### src/rtl/hazard_stall_controller.sv
// rtl/hazard_stall_controller.sv - load-use stall, branch flush and memory-freeze sequencing
// Optional macro STALL_COUNTER_EN enables the saturating stall_cycles counter.
module hazard_stall_controller #(
  parameter int REG_ADDR_W      = 5,
  parameter int LOAD_USE_STALLS = 1,
  parameter int MEM_TIMEOUT     = 16
) (
  input  logic                  clock,
  input  logic                  reset,
  input  logic [REG_ADDR_W-1:0] IFIDrs,
  input  logic [REG_ADDR_W-1:0] IFIDrt,
  input  logic [REG_ADDR_W-1:0] IDEXrt,
  input  logic                  IDEXMemRead,
  input  logic                  branch_taken,
  input  logic                  dmem_busy,
  output logic                  PCWrite,
  output logic                  IFIDWrite,
  output logic                  IFIDFlush,
  output logic                  IDEXBubble,
  output logic                  EXMEMWrite,
  output logic                  MEMWBWrite,
  output logic                  stall,
  output logic                  mem_timeout,
  output logic [15:0]           stall_cycles
);

  typedef enum logic [1:0] {
    S_RUN        = 2'd0,
    S_LOAD_STALL = 2'd1,
    S_MEM_WAIT   = 2'd2
  } state_t;

  localparam logic [1:0] LS_INIT     = 2'(LOAD_USE_STALLS - 1);
  localparam logic [8:0] TIMEOUT_CNT = 9'(MEM_TIMEOUT);

  state_t     r_state;
  state_t     w_next_state;
  logic [1:0] r_ls_cnt;
  logic [1:0] w_ls_cnt_nxt;
  logic [7:0] r_wait_cnt;
  logic [7:0] w_wait_cnt_nxt;
  logic       r_mem_timeout;
  logic       w_mem_timeout_nxt;
  logic       r_ignore_busy;
  logic       w_ignore_busy_nxt;

  logic       w_busy;
  logic       w_luh;
  logic [8:0] w_wait_inc;
  logic       w_pc;
  logic       w_ifid;
  logic       w_flush;
  logic       w_bubble;
  logic       w_exmem;
  logic       w_memwb;
  logic       w_stall;

  // After a timeout the still-asserted busy line is masked until it drops.
  assign w_busy     = dmem_busy & ~r_ignore_busy;
  assign w_luh      = IDEXMemRead && (IDEXrt != '0) &&
                      ((IDEXrt == IFIDrs) || (IDEXrt == IFIDrt));
  assign w_wait_inc = {1'b0, r_wait_cnt} + 9'd1;

  always_comb begin
    w_next_state      = r_state;
    w_ls_cnt_nxt      = r_ls_cnt;
    w_wait_cnt_nxt    = r_wait_cnt;
    w_mem_timeout_nxt = r_mem_timeout;
    w_ignore_busy_nxt = r_ignore_busy & dmem_busy;
    w_pc              = 1'b1;
    w_ifid            = 1'b1;
    w_flush           = 1'b0;
    w_bubble          = 1'b0;
    w_exmem           = 1'b1;
    w_memwb           = 1'b1;
    w_stall           = 1'b0;

    case (r_state)
      S_RUN: begin
        if (w_busy) begin
          {w_pc, w_ifid, w_exmem, w_memwb} = 4'b0000;
          w_stall        = 1'b1;
          w_next_state   = S_MEM_WAIT;
          w_wait_cnt_nxt = 8'd1;
          w_ls_cnt_nxt   = 2'd0;
        end else if (branch_taken) begin
          w_flush  = 1'b1;
          w_bubble = 1'b1;
        end else if (w_luh) begin
          w_pc     = 1'b0;
          w_ifid   = 1'b0;
          w_bubble = 1'b1;
          w_stall  = 1'b1;
          if (LOAD_USE_STALLS > 1) begin
            w_next_state = S_LOAD_STALL;
            w_ls_cnt_nxt = LS_INIT;
          end
        end
      end

      S_LOAD_STALL: begin
        if (w_busy) begin
          // Remaining bubble count is kept so the stall resumes after the freeze.
          {w_pc, w_ifid, w_exmem, w_memwb} = 4'b0000;
          w_stall        = 1'b1;
          w_next_state   = S_MEM_WAIT;
          w_wait_cnt_nxt = 8'd1;
        end else begin
          w_pc         = 1'b0;
          w_ifid       = 1'b0;
          w_bubble     = 1'b1;
          w_stall      = 1'b1;
          w_ls_cnt_nxt = r_ls_cnt - 2'd1;
          if (r_ls_cnt <= 2'd1) begin
            w_next_state = S_RUN;
          end
        end
      end

      S_MEM_WAIT: begin
        {w_pc, w_ifid, w_exmem, w_memwb} = 4'b0000;
        w_stall = 1'b1;
        if (w_busy) begin
          if (w_wait_inc >= TIMEOUT_CNT) begin
            w_mem_timeout_nxt = 1'b1;
            w_ignore_busy_nxt = 1'b1;
            w_next_state      = S_RUN;
            w_wait_cnt_nxt    = 8'd0;
            w_ls_cnt_nxt      = 2'd0;
          end else if (r_wait_cnt != 8'hFF) begin
            w_wait_cnt_nxt = w_wait_inc[7:0];
          end
        end else begin
          w_wait_cnt_nxt = 8'd0;
          w_next_state   = (r_ls_cnt != 2'd0) ? S_LOAD_STALL : S_RUN;
        end
      end

      default: begin
        w_next_state = S_RUN;
      end
    endcase
  end

  always_ff @(posedge clock) begin
    if (reset) begin
      r_state       <= S_RUN;
      r_ls_cnt      <= 2'd0;
      r_wait_cnt    <= 8'd0;
      r_mem_timeout <= 1'b0;
      r_ignore_busy <= 1'b0;
    end else begin
      r_state       <= w_next_state;
      r_ls_cnt      <= w_ls_cnt_nxt;
      r_wait_cnt    <= w_wait_cnt_nxt;
      r_mem_timeout <= w_mem_timeout_nxt;
      r_ignore_busy <= w_ignore_busy_nxt;
    end
  end

  assign PCWrite     = ~reset & w_pc;
  assign IFIDWrite   = ~reset & w_ifid;
  assign IFIDFlush   =  reset | w_flush;
  assign IDEXBubble  =  reset | w_bubble;
  assign EXMEMWrite  = ~reset & w_exmem;
  assign MEMWBWrite  = ~reset & w_memwb;
  assign stall       =  reset | w_stall;
  assign mem_timeout = ~reset & r_mem_timeout;

`ifdef STALL_COUNTER_EN
  logic [15:0] r_stall_cycles;

  always_ff @(posedge clock) begin
    if (reset) begin
      r_stall_cycles <= 16'd0;
    end else if (w_stall && (r_stall_cycles != 16'hFFFF)) begin
      r_stall_cycles <= r_stall_cycles + 16'd1;
    end
  end

  assign stall_cycles = reset ? 16'd0 : r_stall_cycles;
`else
  assign stall_cycles = 16'd0;
`endif

endmodule

### config.mk
export PLATFORM = asap7
export DESIGN_NAME = hazard_stall_controller
export DESIGN_NICKNAME = d
export VERILOG_FILES = /design/src/rtl/hazard_stall_controller.sv
export SDC_FILE = /design/constraint.sdc
export NUM_CORES = 1
export LEC_CHECK = 0
export ABC_AREA = 1
export BUFFER_PORTS_ARGS = -buffer_cell BUFx2_ASAP7_75t_R
export CORE_MARGIN = 1
export CORE_UTILIZATION = 25
export CORNER = WC
export DETAILED_ROUTE_END_ITERATION = 16
export PLACE_DENSITY = 0.55
export SYNTH_ARGS = -nofsm -noshare
export SYNTH_HDL_FRONTEND = slang
export SYNTH_SLANG_ARGS = --single-unit
### constraint.sdc
# times in ps, capacitances in fF
create_clock -name clock -period 440 [get_ports clock]
set_input_delay 88 -clock clock [delete_from_list [all_inputs] [get_ports clock]]
set_output_delay 88 -clock clock [all_outputs]
set_load 1 [all_outputs]
==> metrics.md, run 1 <==
| Metric | Value |
|---|---|
| Core area | approximately 62 µm² |
| Vias per inst | around 4.6 |
| Placed insts | between 200 and 250 |
| Hold path cells | 3 |
| Htree depth | 1 |
| Final slew viol count | 0 |
| Commonest non-fill, non-tap cells in the layout | BUFx2 (33), TIELOx1 (16), NOR2x1 (10), INVx1 (10), DFFHQNx1 (10) |
| Total track usage | roughly 3.3% |
| DRT Pass-1 Iters | 2 |
| Antenna viol nets, final | 0 |
| Final period util | between 90% and 100% |
| Syn avg cell area | ~0.12 µm² |
| Peak Freq | approximately 2.3 GHz |
| Register area | 2.92 µm² |
| Max stage delay on crit path | just over 90 ps |
| Worst EP arrival | between 300 and 400 ps |
| Max FO, Critical Path | 4 |
| DP HPWL | around 230 µm |
| Total Wirelength | around 260 µm |
| Buffers and inverters on the worst path | 3 |
| CP Class | reg -> out |
| Initial Util | around a quarter |
| Synth unique cells | 29 |
| Synth Register Bits | 10 |
| Fillers | 317 |
| Outcome | finished clean |
| Final WS setup | roughly 12 ps |
| Syn Inst Count | 131 |
| Hold WC Path Type | in -> reg |
| Post-cts hold buffer count | 0 |
| Vias | 1017 |
| RR Endpoint | r_wait_cnt[1] |
| CP Capture Type | output port |
| Port bufs | 27 |
| Antenna diodes | 0 |
| Syn-to-layout area delta | 23.4% |
| Critical Path Start Type | register |
| Pwr Density | between 3000 and 4000 nW/µm² |
| Hold slack | roughly 89 ps |
| Worst VDD drop | approximately 660 µV |
| Hold path startpoint | dmem_busy |
| Die height | just under 10 µm |
| Reg2Reg Setup Slack | 100 ps |
| CTS tree | built |
| Nets | between 150 and 200 |
| Dpl ws | approximately 17 ps |
| Worst path top cell family by delay | compound AO/OA/AOI/OAI gates |
| Warnings, synthesis | 1 |
| Hold Path Sink | r_ignore_busy |
| Clock buffer depth | 2 |
| Final Hold Fails | 0 |
| Max-Cap Viols | 0 |
| RSZ-0062 raised after global routing | yes |
| Die outline width | around 9.9 µm |
| Post-synthesis sequential area ratio | around a fifth |
| Clk sinks | 10 |
| Synthesized area | 15.7 µm² |
| Largest net degree at the start of global routing | 9 |
| # rows | 29 |
| Power Total | roughly 0.000064 W |
| Worst skew pair latency | 59 ps |
| Total CTS buffers | 3 |
| CP dominant cell by count | AO21x2 |
| Routability Congestion | roughly 0.52 |
| CTS root buffer | BUFx2 |
| Final setup viols | 0 |
| # DRC | 0 |
| Most common cell after layout, fill and taps aside | BUFx2 |
| Multi-input logic area | 10.4 µm² |
| Share of layout cells above drive strength 1 | roughly 50% |
| Least-Margin Pin Slew | around 84 ps |
| Number of global-route vias before repair | about 1100 |
| Tmin final | between 400 and 500 ps |
| DRT iter0 DRCs | 21 |
| CTS clk-pin slew, worst paths | between 20 and 30 ps |
| # IOs | 44 |
| Relative slew slack | between 70% and 80% |
| Total gr overflow | 0 |
| Worst reg2reg path depth | 7 |
| Clk_skew | 5.09 ps |
| R2R Path Start | r_wait_cnt[0] |
| First-pass GRT wire length | about 420 µm |
| Routed WL per cell | approximately 1.1 µm |
| Fin cells | approximately 220 |
| P_leak | between 150 and 200 nW |
| Worst EP required | between 300 and 400 ps |
| Die area | just under 100 µm² |
| CP max stage cell | DFFHQNx1 |
| Worst-path cell chain | INVx3, AO21x2, NOR2x2, AO21x2, INVx2, AOI21x1, BUFx3 |
worst register-to-register path, stage by stage (launching register included):
cell	delay, ps
DFFHQNx1	111
NOR2x2	45
NAND2x2	30
NOR2x2	26
NOR2x2	26
NAND2x1	20
AO21x2	50
NOR2x2	17
synthesized netlist by cell type:
library cell	number	area share [%]
BUFx6f	1	0.93
AOI221x1	1	1.3
AND2x2	4	2.2
XNOR2x2	7	7.2
AO21x1	7	3.9
BUFx4f	1	0.74
AO21x2	3	2.0
OA21x2	5	3.3
OR3x1	1	0.56
INVx1	11	3.1
OAI21x1	4	3.0
AND3x4	1	1.3
INVx3	3	1.4
NOR2x2	8	7.4
OR4x1	1	0.65
NAND2x1	6	3.4
BUFx2	18	8.4
NAND3x1	3	3.1
AOI21x1	6	4.5
TIELOx1	1	0.28
NOR3x1	4	4.1
DFFHQNx1	10	19
OA211x2	1	0.74
OR2x2	1	0.56
AND3x1	2	1.1
NAND2x2	1	0.93
NOR2x1	10	5.6
XOR2x2	9	9.2
AND4x1	1	0.65
layout make-up:
type | count | share of cell area (%)
Clock buffer | 4 | 1.74
Inverter | 14 | 3.70
Multi-Input combinational cell | 86 | 54.0
Sequential cell | 10 | 15.1
Tap cell | 58 | 8.75
Tie cell | 16 | 3.62
Timing Repair Buffer | 34 | 13.1
cells by family after synthesis:
kind of cell              Yosys count  share of synthesized area [%]
buffers and inverters              34                           14.5
AOI/OAI and AO/OA                  27                           18.6
xor gates and xnor gates           16                           16.4
other                               1                          0.279
DFF                                10                           18.6
and+or+nand+nor                    43                           31.6
power by group:
part | switching [W] | internal [W] | total, W
clock | 0.00000738 | 0.00000865 | 0.0000160
combinational | 0.0000125 | 0.0000127 | 0.0000254
sequential | 0.000000878 | 0.0000220 | 0.0000229
total | 0.0000208 | 0.0000434 | 0.0000644
metal layers:
metal	share of wire [%]	vias to the layer above	wire length [µm]	GRT usage [%]
M1	-	452	-	-
M2	34	491	87	5.75
M3	45	52	116	6.60
M4	12	22	30	2.11
M5	7.8	0	20	1.55
M6	0	0	0	0
M7	0	-	0	0
how the worst max path moves through the flow:
stage | slack (ps) | depth (start not counted) | endpoint | startpoint
after floorplan | 54 | 8 | PCWrite | r_state[1]
after global placement | 18 | 9 | PCWrite | IDEXrt[0]
after detailed placement | 17 | 9 | PCWrite | IDEXrt[0]
after CTS | 3 | 7 | PCWrite | r_state[1]
after global routing | -4 | 7 | PCWrite | r_state[1]
final | 12 | 7 | PCWrite | r_state[1]
sequential cells by signal, indices dropped and copies added, names as in the netlist:
signal         flops
r_wait_cnt         4
r_ls_cnt           2
r_state            2
r_ignore_busy      1
r_mem_timeout      1
stage by stage:
step,utilization [%],TNS [ps],instance area [µm²]
2_1_floorplan,-,0,16.3
3_3_place_gp,30.3,0,18.7
3_5_place_dp,30.3,0,18.7
4_1_cts,31.1,0,19.2
5_1_grt,31.3,-10.8,19.3
6_report,31.3,0,19.3
timing repair:
item | in CTS | in global routing
resized for setup | 2 | 2
setup buffers | 2 | 1
setup endpoints to repair | 4 | 4
pin swaps | 0 | 2
Note: power is estimated with default switching activity, not from simulation.
==> inputs of run 2 (changes only) <==
- PLACE_DENSITY: 0.55 -> 0.49
==> run 2 against run 1 <==
Clock-buffer cell count did not move. Cell count grew 0.45%. Worst hold slack got worse by 2.9 ps. Sequential power hardly changed. Routed wire length is 2.7% higher. Sequential share of layout area down 0.057 points. Worst setup slack worse by 2.9 ps. Non-clock buffer count grew 1. Register-to-register slack better by 2 ps. Clock skew is 1.4 ps lower. Via count grew 5.1%. Clock power increased by 4%. Critical endpoint is now MEMWBWrite. Largest cell class unchanged.
==> metrics.md, run 2 (same netlist as run 1, synthesis figures left out) <==
| Metric | Value |
|---|---|
| Top reg by flops | r_wait_cnt |
| Total gr overflow | 0 (unchanged) |
| DRT M2 WL | 89 µm (+2.3%) |
| M3 WL | 121 µm (+4.3%) |
| CTS tree | built |
| DRT Pass-1 Iters | 2 (unchanged) |
| Sequential Power Share | 35.2% (-0.4 points) |
| Total Wirelength | 262 µm (+2.7%) |
| Clk_skew | 3.66 ps (-1.44 ps) |
| Worst skew pair latency | 60 ps (about the same) |
| Placed Area | 18.6 µm² (-0.39%) |
| Total track usage | 3.57% (+0.31 points) |
| Peak Freq | 2.32 GHz (-0.68%) |
| Fin cells | 223 (+0.45%) |
| Critical Path Start Type | register |
| DP HPWL | 233 µm (+0.69%) |
| Highest Signal Layer | M5 |
| Final slew viol count | 0 (unchanged) |
| Total CTS buffers | 3 (unchanged) |
| Outcome | finished clean |
| CP max stage cell | DFFHQNx1 |
| Tmin final | 431 ps (+2.92 ps) |
| Core area | 61.7 µm² (unchanged) |
| Number of global-route vias before repair | 1114 (+2.0%) |
| Final period util | 98.0% (+0.66 points) |
| Routed WL per cell | 1.17 µm (+2.3%) |
| Port bufs | 27 (unchanged) |
| Die area | 98.3 µm² (unchanged) |
| DRT iter0 DRCs | 3 (-86%) |
| Largest net degree at the start of global routing | 9 (unchanged) |
| Nets | 186 (+0.54%) |
| Placed insts | 214 (-0.47%) |
| P_sw | 0.0000214 W (+3.0%) |
| Die height | 9.91 µm (unchanged) |
| Comb pwr share | 39.1% (-0.4 points) |
| Worst EP arrival | 343 ps (+3 ps) |
| RSZ-0062 raised after global routing | yes |
| Antenna diodes | 0 (unchanged) |
| Max FO, Critical Path | 7 (+3) |
| Htree depth | 1 (unchanged) |
| Syn-to-layout area delta | 23.8% |
| CP Capture Type | output port |
| # rows | 29 (unchanged) |
| Hold WC Path Type | in -> reg |
| Max-Cap Viols | 0 (unchanged) |
| Buffers and inverters on the worst path | 2 (-1) |
| Final setup viols | 0 (unchanged) |
| Routability Congestion | 0.500 (-4.4%) |
| Switching share of power | 32.9% (+0.63 points) |
| Vias | 1069 (+5.1%) |
| Die outline width | 9.91 µm (unchanged) |
| Initial Util | 25.4% (unchanged) |
| P_leak | 199 nW (+0.85%) |
| Least-Margin Pin Slew | 104 ps (+20.5 ps) |
| Post-cts hold buffer count | 0 (unchanged) |
| First-pass GRT wire length | 461 µm (+8.7%) |
| Worst EP required | 352 ps (about the same) |
| Hold slack | 85.9 ps (-2.92 ps) |
| Vias per inst | 4.79 (+4.6%) |
| Worst path top cell family by delay | simple AND/OR/NAND/NOR gates |
| Pwr Density | 3350 nW/µm² (+0.63%) |
| Relative slew slack | 67.4% (-6.4 points) |
| Share of layout cells above drive strength 1 | 50.3% (+0.30 points) |
| CTS root buffer | BUFx2 |
| Clk sinks | 10 (unchanged) |
| Clock buffer depth | 2 (unchanged) |
| Max stage delay on crit path | 95 ps (+2 ps) |
| Number of flip-flops in the largest register | 4 (unchanged) |
| CTS clk-pin slew, worst paths | 34 ps (+5 ps) |
| Int Pwr | 0.0000434 W (about the same) |
| Worst-path cell chain | BUFx3, AND3x4, NOR2x2, AND2x2, BUFx2 |
| Most common cell after layout, fill and taps aside | BUFx2 |
| CP Class | reg -> out |
| # IOs | 44 (unchanged) |
| Worst VDD drop | 557 µV (-16%) |
| Routed wl M4 | 30 µm (unchanged) |
| Clk pwr share | 25.7% (+0.8 points) |
| Commonest non-fill, non-tap cells in the layout | BUFx2 (34), TIELOx1 (16), NOR2x1 (10), INVx1 (10), DFFHQNx1 (10) |
| Final non-filler cell area | 19.4 µm² (+0.38%) |
| Final Hold Fails | 0 (unchanged) |
| Antenna viol nets, final | 0 (unchanged) |
| Largest regs | r_wait_cnt x4, r_ls_cnt x2, r_state x2 |
| # DRC | 0 (unchanged) |
## run 2: cell count changes in the layout (fill, tap and decap cells not counted), sizes merged
cell	before	now
BUF	38	39
## run 2: worst paths after layout
kind	start	to	slack (ps)	depth (start not counted)
worst max-delay path	r_state[1]	MEMWBWrite	9	5
worst min-delay path	dmem_busy	r_ignore_busy	86	3
worst max register to register	r_wait_cnt[0]	r_wait_cnt[1]	102	7
worst min register to register	r_wait_cnt[2]	r_wait_cnt[2]	102	2
## run 2: layout make-up
| cell class | instances | area (µm²) |
|---|---|---|
| inverters | 14 | 0.714 |
| clock buffers | 4 | 0.335 |
| fillers | 296 | 42.3 |
| repair buffers | 35 | 2.61 |
| tie cells | 16 | 0.700 |
| flip-flops and latches | 10 | 2.92 |
| well taps | 58 | 1.69 |
| multi-input cells | 86 | 10.4 |
## run 2: metal layers
| layer | track usage, % | up-vias |
|---|---|---|
| M1 | - | 454 |
| M5 | 2.33 | 0 |
| M4 | 1.78 | 26 |
| M2 | 6.68 | 530 |
| M3 | 6.83 | 59 |
| M7 | 0 | - |
| M6 | 0 | 0 |
## run 2: worst reg2reg max path, stage by stage, from the launching register on
cell	delay (ps)
DFFHQNx1	110
NOR2x2	44
NAND2x2	30
NOR2x2	26
NOR2x2	25
NAND2x1	20
AO21x2	51
NOR2x2	17
## run 2: metrics by stage
stage | worst slack [ps] | utilization [%] | power, W | setup TNS [ps]
2_1_floorplan | 54.2 | - | 0.0000448 | 0
3_3_place_gp | 16.2 | 30.2 | 0.0000485 | 0
3_5_place_dp | 16.1 | 30.2 | 0.0000484 | 0
4_1_cts | 3.67 | 31.2 | 0.0000653 | 0
5_1_grt | -9.49 | 31.4 | 0.0000680 | -29.0
6_report | 8.74 | 31.4 | 0.0000650 | 0
## run 2: power by group through the flow
| stage | Sequential (W) | Combinational, W | Clock [W] |
|---|---|---|---|
| finish | 0.0000229 | 0.0000255 | 0.0000167 |
| global route | 0.0000229 | 0.0000270 | 0.0000181 |
| CTS | 0.0000229 | 0.0000253 | 0.0000170 |
| detailed placement | 0.0000237 | 0.0000247 | 0 |
| global placement | 0.0000237 | 0.0000248 | 0 |
| floorplan | 0.0000236 | 0.0000212 | 0 |
## run 2: what timing repair did
action / 4_1_cts / 5_1_grt
pin swaps: 0 / 2
cloned: 0 / 0
endpoints found under the setup margin: 4 / 4
gates resized for setup: 1 / 3
setup buffers: 4 / 1
